$ cat src/rtl/layer_1_sequencer.sv
// Sequences one layer-1 inference pass: bias preload, NUM_STEPS accumulate beats, done-echo check, result hold.
// Latency: start to result_valid is NUM_STEPS+3 cycles minimum; one beat per cycle in ACCUM.
// Backpressure: in_ready high only in ACCUM; result held frozen in DONE until result_ack.
module layer_1_sequencer #(
    parameter int NUM_STEPS = 256,
    parameter int CNT_WIDTH = 9
) (
    input  logic                 i_clk,
    input  logic                 i_reset,
    input  logic                 i_start,
    input  logic                 i_abort,
    input  logic                 i_in_valid,
    output logic                 o_in_ready,
    output logic                 o_acc_reset,
    output logic                 o_acc_load,
    input  logic                 i_acc_done,
    output logic [CNT_WIDTH-1:0] o_step_idx,
    output logic                 o_busy,
    output logic                 o_result_valid,
    input  logic                 i_result_ack,
    output logic                 o_seq_err
);

    typedef enum logic [2:0] {
        S_IDLE  = 3'd0,
        S_CLEAR = 3'd1,
        S_ACCUM = 3'd2,
        S_DRAIN = 3'd3,
        S_DONE  = 3'd4
    } state_t;

    localparam logic [CNT_WIDTH-1:0] LAST_IDX  = CNT_WIDTH'(NUM_STEPS - 1);
    localparam logic [CNT_WIDTH:0]   NUM_BEATS = (CNT_WIDTH + 1)'(NUM_STEPS);
    localparam logic [CNT_WIDTH:0]   ONE_BEAT  = (CNT_WIDTH + 1)'(1);

    state_t               r_state;
    state_t               w_next;
    logic [CNT_WIDTH-1:0] r_step_idx;
    logic [CNT_WIDTH:0]   r_done_cnt;
    logic                 r_drain_cnt;   // set after the first DRAIN cycle without an echo
    logic                 r_seq_err;

    logic w_start_go;
    logic w_last_beat;
    logic w_drain_echo;
    logic w_drain_timeout;
    logic w_cnt_mismatch;

    // Shared decode used by both the next-state logic and the datapath registers
    always_comb begin
        w_start_go      = (r_state == S_IDLE) && i_start && !i_abort;
        w_last_beat     = o_acc_load && (r_step_idx == LAST_IDX);
        w_drain_echo    = (r_state == S_DRAIN) && i_acc_done;
        w_drain_timeout = (r_state == S_DRAIN) && !i_acc_done && r_drain_cnt;
        // The echo arriving in DRAIN is the last one, so count it before comparing
        w_cnt_mismatch  = (r_done_cnt + ONE_BEAT) != NUM_BEATS;
    end

    // State register; reset wins over everything, including a pass in flight
    always_ff @(posedge i_clk) begin
        if (i_reset) begin
            r_state <= S_IDLE;
        end else begin
            r_state <= w_next;
        end
    end

    // Next-state logic; abort overrides every transition out of a busy state
    always_comb begin
        w_next = r_state;
        case (r_state)
            S_IDLE:  if (w_start_go) w_next = S_CLEAR;
            S_CLEAR: w_next = S_ACCUM;
            S_ACCUM: if (w_last_beat) w_next = S_DRAIN;
            S_DRAIN: if (w_drain_echo || w_drain_timeout) w_next = S_DONE;
            S_DONE:  if (i_result_ack) w_next = S_IDLE;
            default: w_next = S_IDLE;
        endcase
        if (i_abort && (r_state != S_IDLE)) begin
            w_next = S_IDLE;
        end
    end

    // Outputs are Moore decodes of state except acc_load, which follows in_valid the same cycle
    always_comb begin
        o_in_ready     = (r_state == S_ACCUM);
        o_acc_load     = i_in_valid && (r_state == S_ACCUM);
        o_acc_reset    = i_reset || (r_state == S_CLEAR);
        o_busy         = (r_state != S_IDLE);
        o_result_valid = (r_state == S_DONE);
        o_step_idx     = r_step_idx;
        o_seq_err      = r_seq_err;
    end

    // Step/echo counters and the sticky error flag; all cleared when a pass is launched
    always_ff @(posedge i_clk) begin
        if (i_reset) begin
            r_step_idx  <= '0;
            r_done_cnt  <= '0;
            r_drain_cnt <= 1'b0;
            r_seq_err   <= 1'b0;
        end else if (w_start_go) begin
            r_step_idx  <= '0;
            r_done_cnt  <= '0;
            r_drain_cnt <= 1'b0;
            r_seq_err   <= 1'b0;
        end else begin
            // A beat offered in an abort cycle is still taken, so abort does not gate this
            if (o_acc_load) begin
                r_step_idx <= w_last_beat ? '0 : r_step_idx + 1'b1;
            end
            if (((r_state == S_ACCUM) || (r_state == S_DRAIN)) && i_acc_done) begin
                r_done_cnt <= r_done_cnt + ONE_BEAT;
            end
            if ((r_state == S_DRAIN) && !i_acc_done) begin
                r_drain_cnt <= 1'b1;
            end
            // An aborted pass leaves the error flag as it was
            if (!i_abort && ((w_drain_echo && w_cnt_mismatch) || w_drain_timeout)) begin
                r_seq_err <= 1'b1;
            end
        end
    end

endmodule

$ cat config.mk
export PLATFORM = ihp-sg13g2
export DESIGN_NAME = layer_1_sequencer
export DESIGN_NICKNAME = d
export VERILOG_FILES = /design/src/rtl/layer_1_sequencer.sv
export SDC_FILE = /design/constraint.sdc
export NUM_CORES = 1
export LEC_CHECK = 0
export ABC_AREA = 1
export BUFFER_PORTS_ARGS = -buffer_cell sg13g2_buf_2
export CAP_MARGIN = 5
export CORE_MARGIN = 22
export CORE_UTILIZATION = 55
export DETAILED_ROUTE_END_ITERATION = 8
export PLACE_DENSITY_LB_ADDON = 0.2
export SLEW_MARGIN = 20
export SYNTH_ARGS = -nofsm -noshare
export SYNTH_HDL_FRONTEND = slang
export SYNTH_SLANG_ARGS = --single-unit
$ cat constraint.sdc
create_clock -name i_clk -period 2.68 [get_ports i_clk]
set_input_delay 0.134 -clock i_clk [delete_from_list [all_inputs] [get_ports i_clk]]
set_output_delay 0.134 -clock i_clk [all_outputs]
set_load 0.02 [all_outputs]
==> results of run 1 <==
-- metal layers --
layer   part of all wire  vias up  GRT usage
Metal1                 -      596          -
Metal2              0.57      453      0.125
Metal3              0.41       31     0.0689
Metal4             0.028        0          0
Metal5                 0        -          0
-- registers in the layout (all words and copies together) (netlist names) --
name	cells
r_drain_cnt	1
o_step_idx	9
o_seq_err	1
r_done_cnt	10
r_state	3
-- through the flow --
step	power, uW	std cells	setup slack (ns)
finish	834	207	1.45
global route	873	207	1.28
CTS	838	207	1.45
detailed placement	736	202	1.48
global placement	726	202	1.55
floorplan	676	181	1.60
-- cell usage in the layout (no fill, tap or decap), drive strengths merged, types with 3 or more instances in the layout --
master and count:
a21oi 4, buf 28, dfrbpq 24, inv 22
nand2 23, nand3 6, nand4 4, nor2 33
nor2b 8, nor3 22, o21ai 3, tiehi 24
-- worst paths after layout --
| check | from | end | depth (start not counted) |
|---|---|---|---|
| hold / removal | i_reset | r_state[2] | 4 |
| hold reg to reg | o_seq_err | o_seq_err | 2 |
| setup reg to reg | r_state[0] | r_done_cnt[7] | 7 |
| setup / recovery | r_state[0] | r_done_cnt[7] | 7 |
-- worst max-delay path, delay by kind of cell (launching register included) --
kind | cells | cell delay (ns)
AO/OA/AOI/OAI | 2 | 0.29
buffers and inverters | 2 | 0.31
flip-flops | 1 | 0.24
AND/OR/NAND/NOR | 3 | 0.29
-- logic make-up (layout without fill, tap and decap cells) --
logic type,count (synthesis),count (layout)
simple gates,101,101
flops,24,24
buf+inv,24,50
compound gates,7,7
other cells,1,24
xor+xnor,1,1
-- area by class of cell --
type,instances,area (sq um),area share
Sequential cell,24,1180,0.437
Multi-Input combinational cell,109,958,0.356
Timing Repair Buffer,23,205,0.0762
Inverter,22,132,0.0492
Tie cell,24,174,0.0647
Clock buffer,5,45.4,0.0169
-- report_power, final --
group          switching, uW  internal [uW]
clock                   69.4           37.4
sequential              20.8            515
combinational            126           65.8
==> flow_summary.toml, run 1 <==
[status]
status = "finished, final reports clean"

[critical_path]
crit_arrival_ns = 1.31
cp-start-kind = "flop"
max_stage_delay_ns = 0.25
crit_path_frequent_cell = "nand2_1"
path_max_fanout = 8
cp.required_ns = 2.76
r2r_slack_ns = 1.45
cp-end-kind = "flop"
path_class = "reg -> reg"
cp_slowest_cell = "o21ai_1"
crit_chain = "nor2_1, nand2_1, o21ai_1, buf_1, inv_1, nand2_1, a21oi_1"

[floorplan]
rows = 16
fp.dieW_microns = 109
initial_utilization = 0.589
dieHeight_microns = 109
fp.dieArea_sq_mm = 0.0118
taps = 0
io_pins = 22
core_area_sq_mm = 0.00389

[drt]
dr_wl_metal4_microns = 105
via_per_inst = 5.22
drc = 0
antenna_left = 0
drtIter0Drc = 45
wl_metal3_microns = 1510
drt-wirelength-per-cell_microns = 18.0
dr.pass1.iters = 4
routed_wirelength_microns = 3730
drt-metal2-wl_microns = 2110
via_count = 1080

[clocking]
cts.sinks = 24
cts_setup_buffers = 0
cts_resized = 0
cts_root_buffer = "buf_2"
cts_made_buffers = 5
hold_buffers = 0
clk_latency_ns = 0.20
htreeDepth = 2
cts_tree = "built"
cts.path.max_buffers = 2
path_clk_slew_ns = 0.07

[placement]
port_buffers = 21
gp_congestion = 0.541
detailed_place_hpwl_microns = 3080
place_area_sq_mm = 0.00265

[final_layout]
diodes = 0
finalNetCount = 216
fillers = 192
synthToLayoutAreaGrowth_pct = 17.4
drive_gt1_frac = 0.184
fin_area_sq_mm = 0.00269
post-route-util = 0.692

[timing]
hold_violations = 0
fin_crit_ns = 1.23
setup_viol = 0
fin_skew_ns = 0.00594
fin_tns_setup_ns = 0
drv_fanout = 0
period_share = 0.459
rsz0062_at_grt = "false"
report.final.slew_viol_count = 0
max_freq_mhz = 813
hold_slack_ns = 0.154
max_slew.worst_pin.slew_ns = 0.256
slew_headroom = 0.898

[global_routing]
antenna_found_initial = 0
grt_pass1_wl_microns = 6140
grt_use_total = 0.0465
grt_pass1_vias = 1074
grt-ovfl-total = 0
grt_max_degree = 9

[yosys]
synth_xor_area_frac = 0.00633
synth_top_cell_by_area = "dfrbpq_1"
synth_compound_area_frac = 0.0277
syn-instance-count = 158
synth_mux_area_frac = 0
synth_comb_area_leader = "simple AND/OR/NAND/NOR gates"
avgSynthCellArea_sq_um = 14.5
seq_area_frac_synth = 0.513
synth_seq_cells = 24
synth.distinct_cells = 22
synthesis.area_sq_mm = 0.00229
synth_warnings = 1
ys_top_cells_by_area = "dfrbpq_1, nor2_1, nor3_1, nand2_1, inv_1"
synth.most_common_cell = "nor2_1"
yosys.area_share.simple = 0.384
synthFlopType = "dfrbpq_1"
synth_top_area_frac = 0.513
synth_commonest_cells = "nor2_1, dfrbpq_1, nand2_1"

[hold_path]
hp-class = "in -> reg"

[power_and_ir_drop]
power_leakage_uw = 0.0849
peakVddDrop_mv = 2.21
power_density_mw_per_mm2 = 310

[flow_run]
maxCapViolations = 0
Power figures use the tool's default switching activity.
==> run 2: changes to the inputs <==
==> constraint.sdc (replaced) <==
create_clock -name i_clk -period 1.2 [get_ports i_clk]
set_input_delay 0.06 -clock i_clk [delete_from_list [all_inputs] [get_ports i_clk]]
set_output_delay 0.06 -clock i_clk [all_outputs]
set_load 0.02 [all_outputs]
==> run 2 against run 1 <==
Against the previous run:
- sequential cell count unchanged
- core utilization increased by 1.5 points
- combinational power increased by 140%
==> flow_summary.toml, run 2 (synthesized netlist as in run 1, its figures left out) <==
[power_and_ir_drop]
switching_share = 0.260
power_density_mw_per_mm2 = 688
p_int_uw = 1400
peakVddDrop_mv = 4.72
p_seq_frac = 0.634
p_comb_frac = 0.240
power_leakage_uw = 0.0799
switchingPower_uw = 491
p_clk_frac = 0.126

[placement]
dp_slack_ns = 0.0894
port_buffers = 21
gp_congestion = 0.540
detailed_place_hpwl_microns = 3180

[final_layout]
final_common_cell = "nor2_1"
drive_gt1_frac = 0.192
top_register = "r_done_cnt"
diodes = 0
synthToLayoutAreaGrowth_pct = 20.0
most-common-layout-cells = "nor2_1, buf_2, tiehi"
largest_reg_flops = 10
finalNetCount = 223

[global_routing]
antenna_found_initial = 0
grt_pass1_vias = 1048
grt_use_total = 0.0470
grt_max_degree = 8
grt_pass1_wl_microns = 6170
grt-ovfl-total = 0

[drt]
via_per_inst = 5.17
routed_wirelength_microns = 3850
drtIter0Drc = 59
drt-metal2-wl_microns = 2200
antenna_left = 0
via_count = 1106
dr.pass1.iters = 4
dr_wl_metal4_microns = 93
top_layer = "Metal4"
drt-wirelength-per-cell_microns = 18.0
drc = 0
wl_metal3_microns = 1560

[critical_path]
cp-end-kind = "flop"
cp_slowest_cell = "dfrbpq_1"
max_stage_delay_ns = 0.24
cp.required_ns = 1.29
path_max_fanout = 7
crit_chain = "nor2_1, nand2_1, o21ai_1, buf_1, nor3_1"
path_class = "reg -> reg"
cp-start-kind = "flop"
crit_arrival_ns = 1.17

[timing]
setup_ws_ns = 0.118
hold_violations = 0
max_freq_mhz = 925
period_share = 0.901
slew_headroom = 0.924
setup_viol = 0
drv_fanout = 0
max_slew.worst_pin.slew_ns = 0.190
rsz0062_at_grt = "false"
fin_crit_ns = 1.08
fin_tns_setup_ns = 0
fin_skew_ns = 0.00373
report.final.slew_viol_count = 0

[clocking]
clk_latency_ns = 0.20
cts.sinks = 24
cts_root_buffer = "buf_2"
hold_buffers = 0
cts_tree = "built"
cts.path.max_buffers = 2
path_clk_slew_ns = 0.07
cts_made_buffers = 5
htreeDepth = 2

[floorplan]
dieHeight_microns = 109
taps = 0
fp.dieArea_sq_mm = 0.0118
fp.dieW_microns = 109
core_area_sq_mm = 0.00389
rows = 16
io_pins = 22
initial_utilization = 0.589

[status]
status = "finished, final reports clean"

[flow_run]
maxCapViolations = 0

[hold_path]
hp-class = "in -> reg"
-- run 2: path summary, 6_finish.rpt --
kind                            slack, ns  cells past startpoint  startpoint            end
worst min-delay path                 0.07                      4     i_reset     r_state[2]
worst max-delay path                 0.12                      5  r_state[0]  o_step_idx[7]
worst min register to register       0.29                      2   o_seq_err      o_seq_err
worst max register to register       0.12                      5  r_state[0]  o_step_idx[7]
-- run 2: worst max-delay path: cells and delay by family, from the launching register on --
kind | cells | cell delay (ns)
compound gates | 1 | 0.20
buf+inv | 1 | 0.20
flops | 1 | 0.24
simple gates | 3 | 0.34
-- run 2: per-layer routing --
| metal | GRT usage | up-vias |
|---|---|---|
| Metal5 | 0 | - |
| Metal4 | 0 | 0 |
| Metal3 | 0.0707 | 27 |
| Metal2 | 0.124 | 466 |
| Metal1 | - | 613 |
-- run 2: cell type report --
cell class / count / area, sq um
clock buffers: 5 / 45.4
fillers: 199 / 1140
inverters: 22 / 132
multi-input cells: 109 / 962
flip-flops and latches: 24 / 1180
tie cells: 24 / 174
repair buffers: 30 / 258
-- run 2: repair_timing --
| item | in CTS | in global routing |
|---|---|---|
| setup buffers | 0 | 4 |
| setup endpoints to repair | 0 | 10 |
| gates resized for setup | 0 | 3 |
-- run 2: through the flow --
step | instances | area (sq um) | total power, uW | util | hold slack (ns)
after CTS | 210 | 2710 | 1870 | 0.697 | 0.0600
after floorplan | 181 | 2460 | 1510 | - | 0.190
after detailed placement | 205 | 2670 | 1640 | 0.686 | 0.277
after global placement | 205 | 2670 | 1630 | 0.686 | 0.274
final | 214 | 2750 | 1890 | 0.707 | 0.0687
after global routing | 214 | 2750 | 1980 | 0.707 | 0.0569
-- run 2: power by group through the flow --
stage	Combinational (uW)	Clock [uW]	Sequential, uW
floorplan	300	0	1210
global placement	417	0	1210
detailed placement	424	0	1220
CTS	430	246	1200
global route	504	278	1200
finish	453	239	1200
==> run 3: changes to the inputs <==
--- a/config.mk
+++ b/config.mk
@@ -8,10 +8,12 @@
 export ABC_AREA = 1
 export BUFFER_PORTS_ARGS = -buffer_cell sg13g2_buf_2
 export CAP_MARGIN = 5
+export CELL_PAD_IN_SITES_DETAIL_PLACEMENT = 0
+export CELL_PAD_IN_SITES_GLOBAL_PLACEMENT = 1
 export CORE_MARGIN = 22
-export CORE_UTILIZATION = 55
+export CORE_UTILIZATION = 39
 export DETAILED_ROUTE_END_ITERATION = 8
-export PLACE_DENSITY_LB_ADDON = 0.2
+export PLACE_DENSITY_LB_ADDON = 0.1
 export SLEW_MARGIN = 20
 export SYNTH_ARGS = -nofsm -noshare
 export SYNTH_HDL_FRONTEND = slang
==> constraint.sdc (replaced) <==
create_clock -name i_clk -period 0.9 [get_ports i_clk]
set_input_delay 0.045 -clock i_clk [delete_from_list [all_inputs] [get_ports i_clk]]
set_output_delay 0.045 -clock i_clk [all_outputs]
set_load 0.02 [all_outputs]
==> run 3 against run 2 <==
Against the previous run:
- the run now ends with negative setup slack unresolved
- cell count is 21% higher
- setup slack lost 0.17 ns
- first-iteration DRC count shrank 32%
- combinational power up 120%
- sequential share of layout area shrank 8.7 points
- critical path type unchanged
==> flow_summary.toml, run 3 (synthesized netlist as in run 1, its figures left out) <==
[drt]
antenna_left = 0
via_count = 1227
dr.pass1.iters = 4
via_per_inst = 4.72
drt-wirelength-per-cell_microns = 17.9
drtIter0Drc = 40
routed_wirelength_microns = 4660
drc = 0

[clocking]
clk_latency_ns = 0.20
htreeDepth = 2
cts_tree = "built"
path_clk_slew_ns = 0.05
cts.path.max_buffers = 2
cts_root_buffer = "buf_4"
cts.sinks = 24
cts_made_buffers = 5

[critical_path]
cp-start-kind = "flop"
cp-endpoint = "r_done_cnt[9]"
crit_chain = "inv_4, nand3_1, nor3_2, nand3_1, nor2_2, nand2_1, nor2b_1"
max_stage_delay_ns = 0.22
cp.required_ns = 0.99
ff2ff_path_depth = 7
cp_slowest_cell = "dfrbpq_2"
r2r_slack_ns = -0.05
r2r-end = "r_done_cnt[9]"
r2r-start = "r_state[2]"
cp-end-kind = "flop"
crit_path_frequent_cell = "nand3_1"
startpoint = "r_state[2]"
path_max_fanout = 3
path_class = "reg -> reg"
crit_arrival_ns = 1.04

[final_layout]
finalNetCount = 266
post-route-util = 0.603
most-common-layout-cells = "buf_1, buf_2, tiehi"
largest_reg_flops = 10
instances_no_fill = 260
top_register = "r_done_cnt"
synthToLayoutAreaGrowth_pct = 51.7
final_common_cell = "buf_1"
drive_gt1_frac = 0.377
diodes = 0

[timing]
period_share = 1.06
report.final.slew_viol_count = 0
max_freq_mhz = 1050
hold_violations = 0
max_slew.worst_pin.slew_ns = 0.159
rsz0062_at_grt = "true"
drv_fanout = 0
slew_headroom = 0.937
fin_tns_setup_ns = -0.171
fin_crit_ns = 0.953
hold_slack_ns = 0.0474
setup_ws_ns = -0.0532
setup_viol = 11
fin_skew_ns = 0.00623

[floorplan]
rows = 20
fp.dieArea_sq_mm = 0.0146
io_pins = 22
fp.dieW_microns = 121
core_area_sq_mm = 0.00577
taps = 0
initial_utilization = 0.397
dieHeight_microns = 121

[power_and_ir_drop]
peakVddDrop_mv = 6.86
power_density_mw_per_mm2 = 888
power_leakage_uw = 0.160

[status]
status = "finished, violations left"
violations = "negative setup slack"

[global_routing]
use_metal2 = 0.117
grt_util_metal3 = 0.0653
grt_max_degree = 9
grt_pass1_vias = 1254
grt-ovfl-total = 0
grt_use_total = 0.0438
antenna_found_initial = 0
grt_pass1_wl_microns = 7000
use_metal4 = 0
busiest_layer = "Metal2"

[placement]
detailed_place_hpwl_microns = 3480
port_buffers = 21
place_inst = 236
gp_congestion = 0.502

[flow_run]
maxCapViolations = 0

[hold_path]
hp-class = "in -> reg"
run 3: changes by cell type in the layout (fill, tap and decap cells not counted), sizes merged:
| cell | previous run | this run |
|---|---|---|
| buf | 35 | 81 |
run 3: area by class of cell:
type / count / area, sq um
clock buffers: 8 / 94.3
fillers: 331 / 2290
inverters: 22 / 142
multi-input cells: 109 / 1120
flip-flops and latches: 24 / 1190
tie cells: 24 / 174
repair buffers: 73 / 755
run 3: how the worst min path moves through the flow:
stage / from / to / slack, ns / cells after the start
CTS: i_reset / r_state[2] / 0.04 / 4
finish: i_reset / r_state[2] / 0.05 / 4
global placement: i_reset / r_state[1] / 0.27 / 4
global route: i_reset / r_state[2] / 0.04 / 4
floorplan: i_reset / r_state[2] / 0.17 / 3
detailed placement: i_reset / r_state[2] / 0.27 / 4
run 3: stage by stage:
step | setup slack [ns] | total power, uW | area (sq um)
floorplan | -0.151 | 2020 | 2460
global placement | -0.0569 | 2340 | 2950
detailed placement | -0.0826 | 2350 | 2950
CTS | -0.0355 | 2920 | 3180
global route | -0.128 | 3220 | 3480
finish | -0.0532 | 3090 | 3480
run 3: what timing repair did:
item / CTS / global route
resized for setup: 20 / 41
pin swaps: 7 / 14
hold buffers: 0 / 0
endpoints found under the setup margin: 26 / 27
setup buffers: 6 / 10
run 3: routing by layer:
metal / vias to the layer above / wire length, microns
Metal3: 12 / 1790
Metal2: 510 / 2800
Metal4: 0 / 71
Metal5: - / 0
Metal1: 705 / -
run 3: power by group:
group | internal (uW) | total (uW) | switching (uW)
combinational | 487 | 984 | 497
sequential | 1550 | 1620 | 63.1
clock | 243 | 490 | 247
total | 2280 | 3090 | 807
run 3: worst max-delay path: cells and delay by family (launching register included):
| kind | cells | cell delay [ns] |
|---|---|---|
| buffers and inverters | 1 | 0.03 |
| and+or+nand+nor | 6 | 0.60 |
| DFF | 1 | 0.22 |
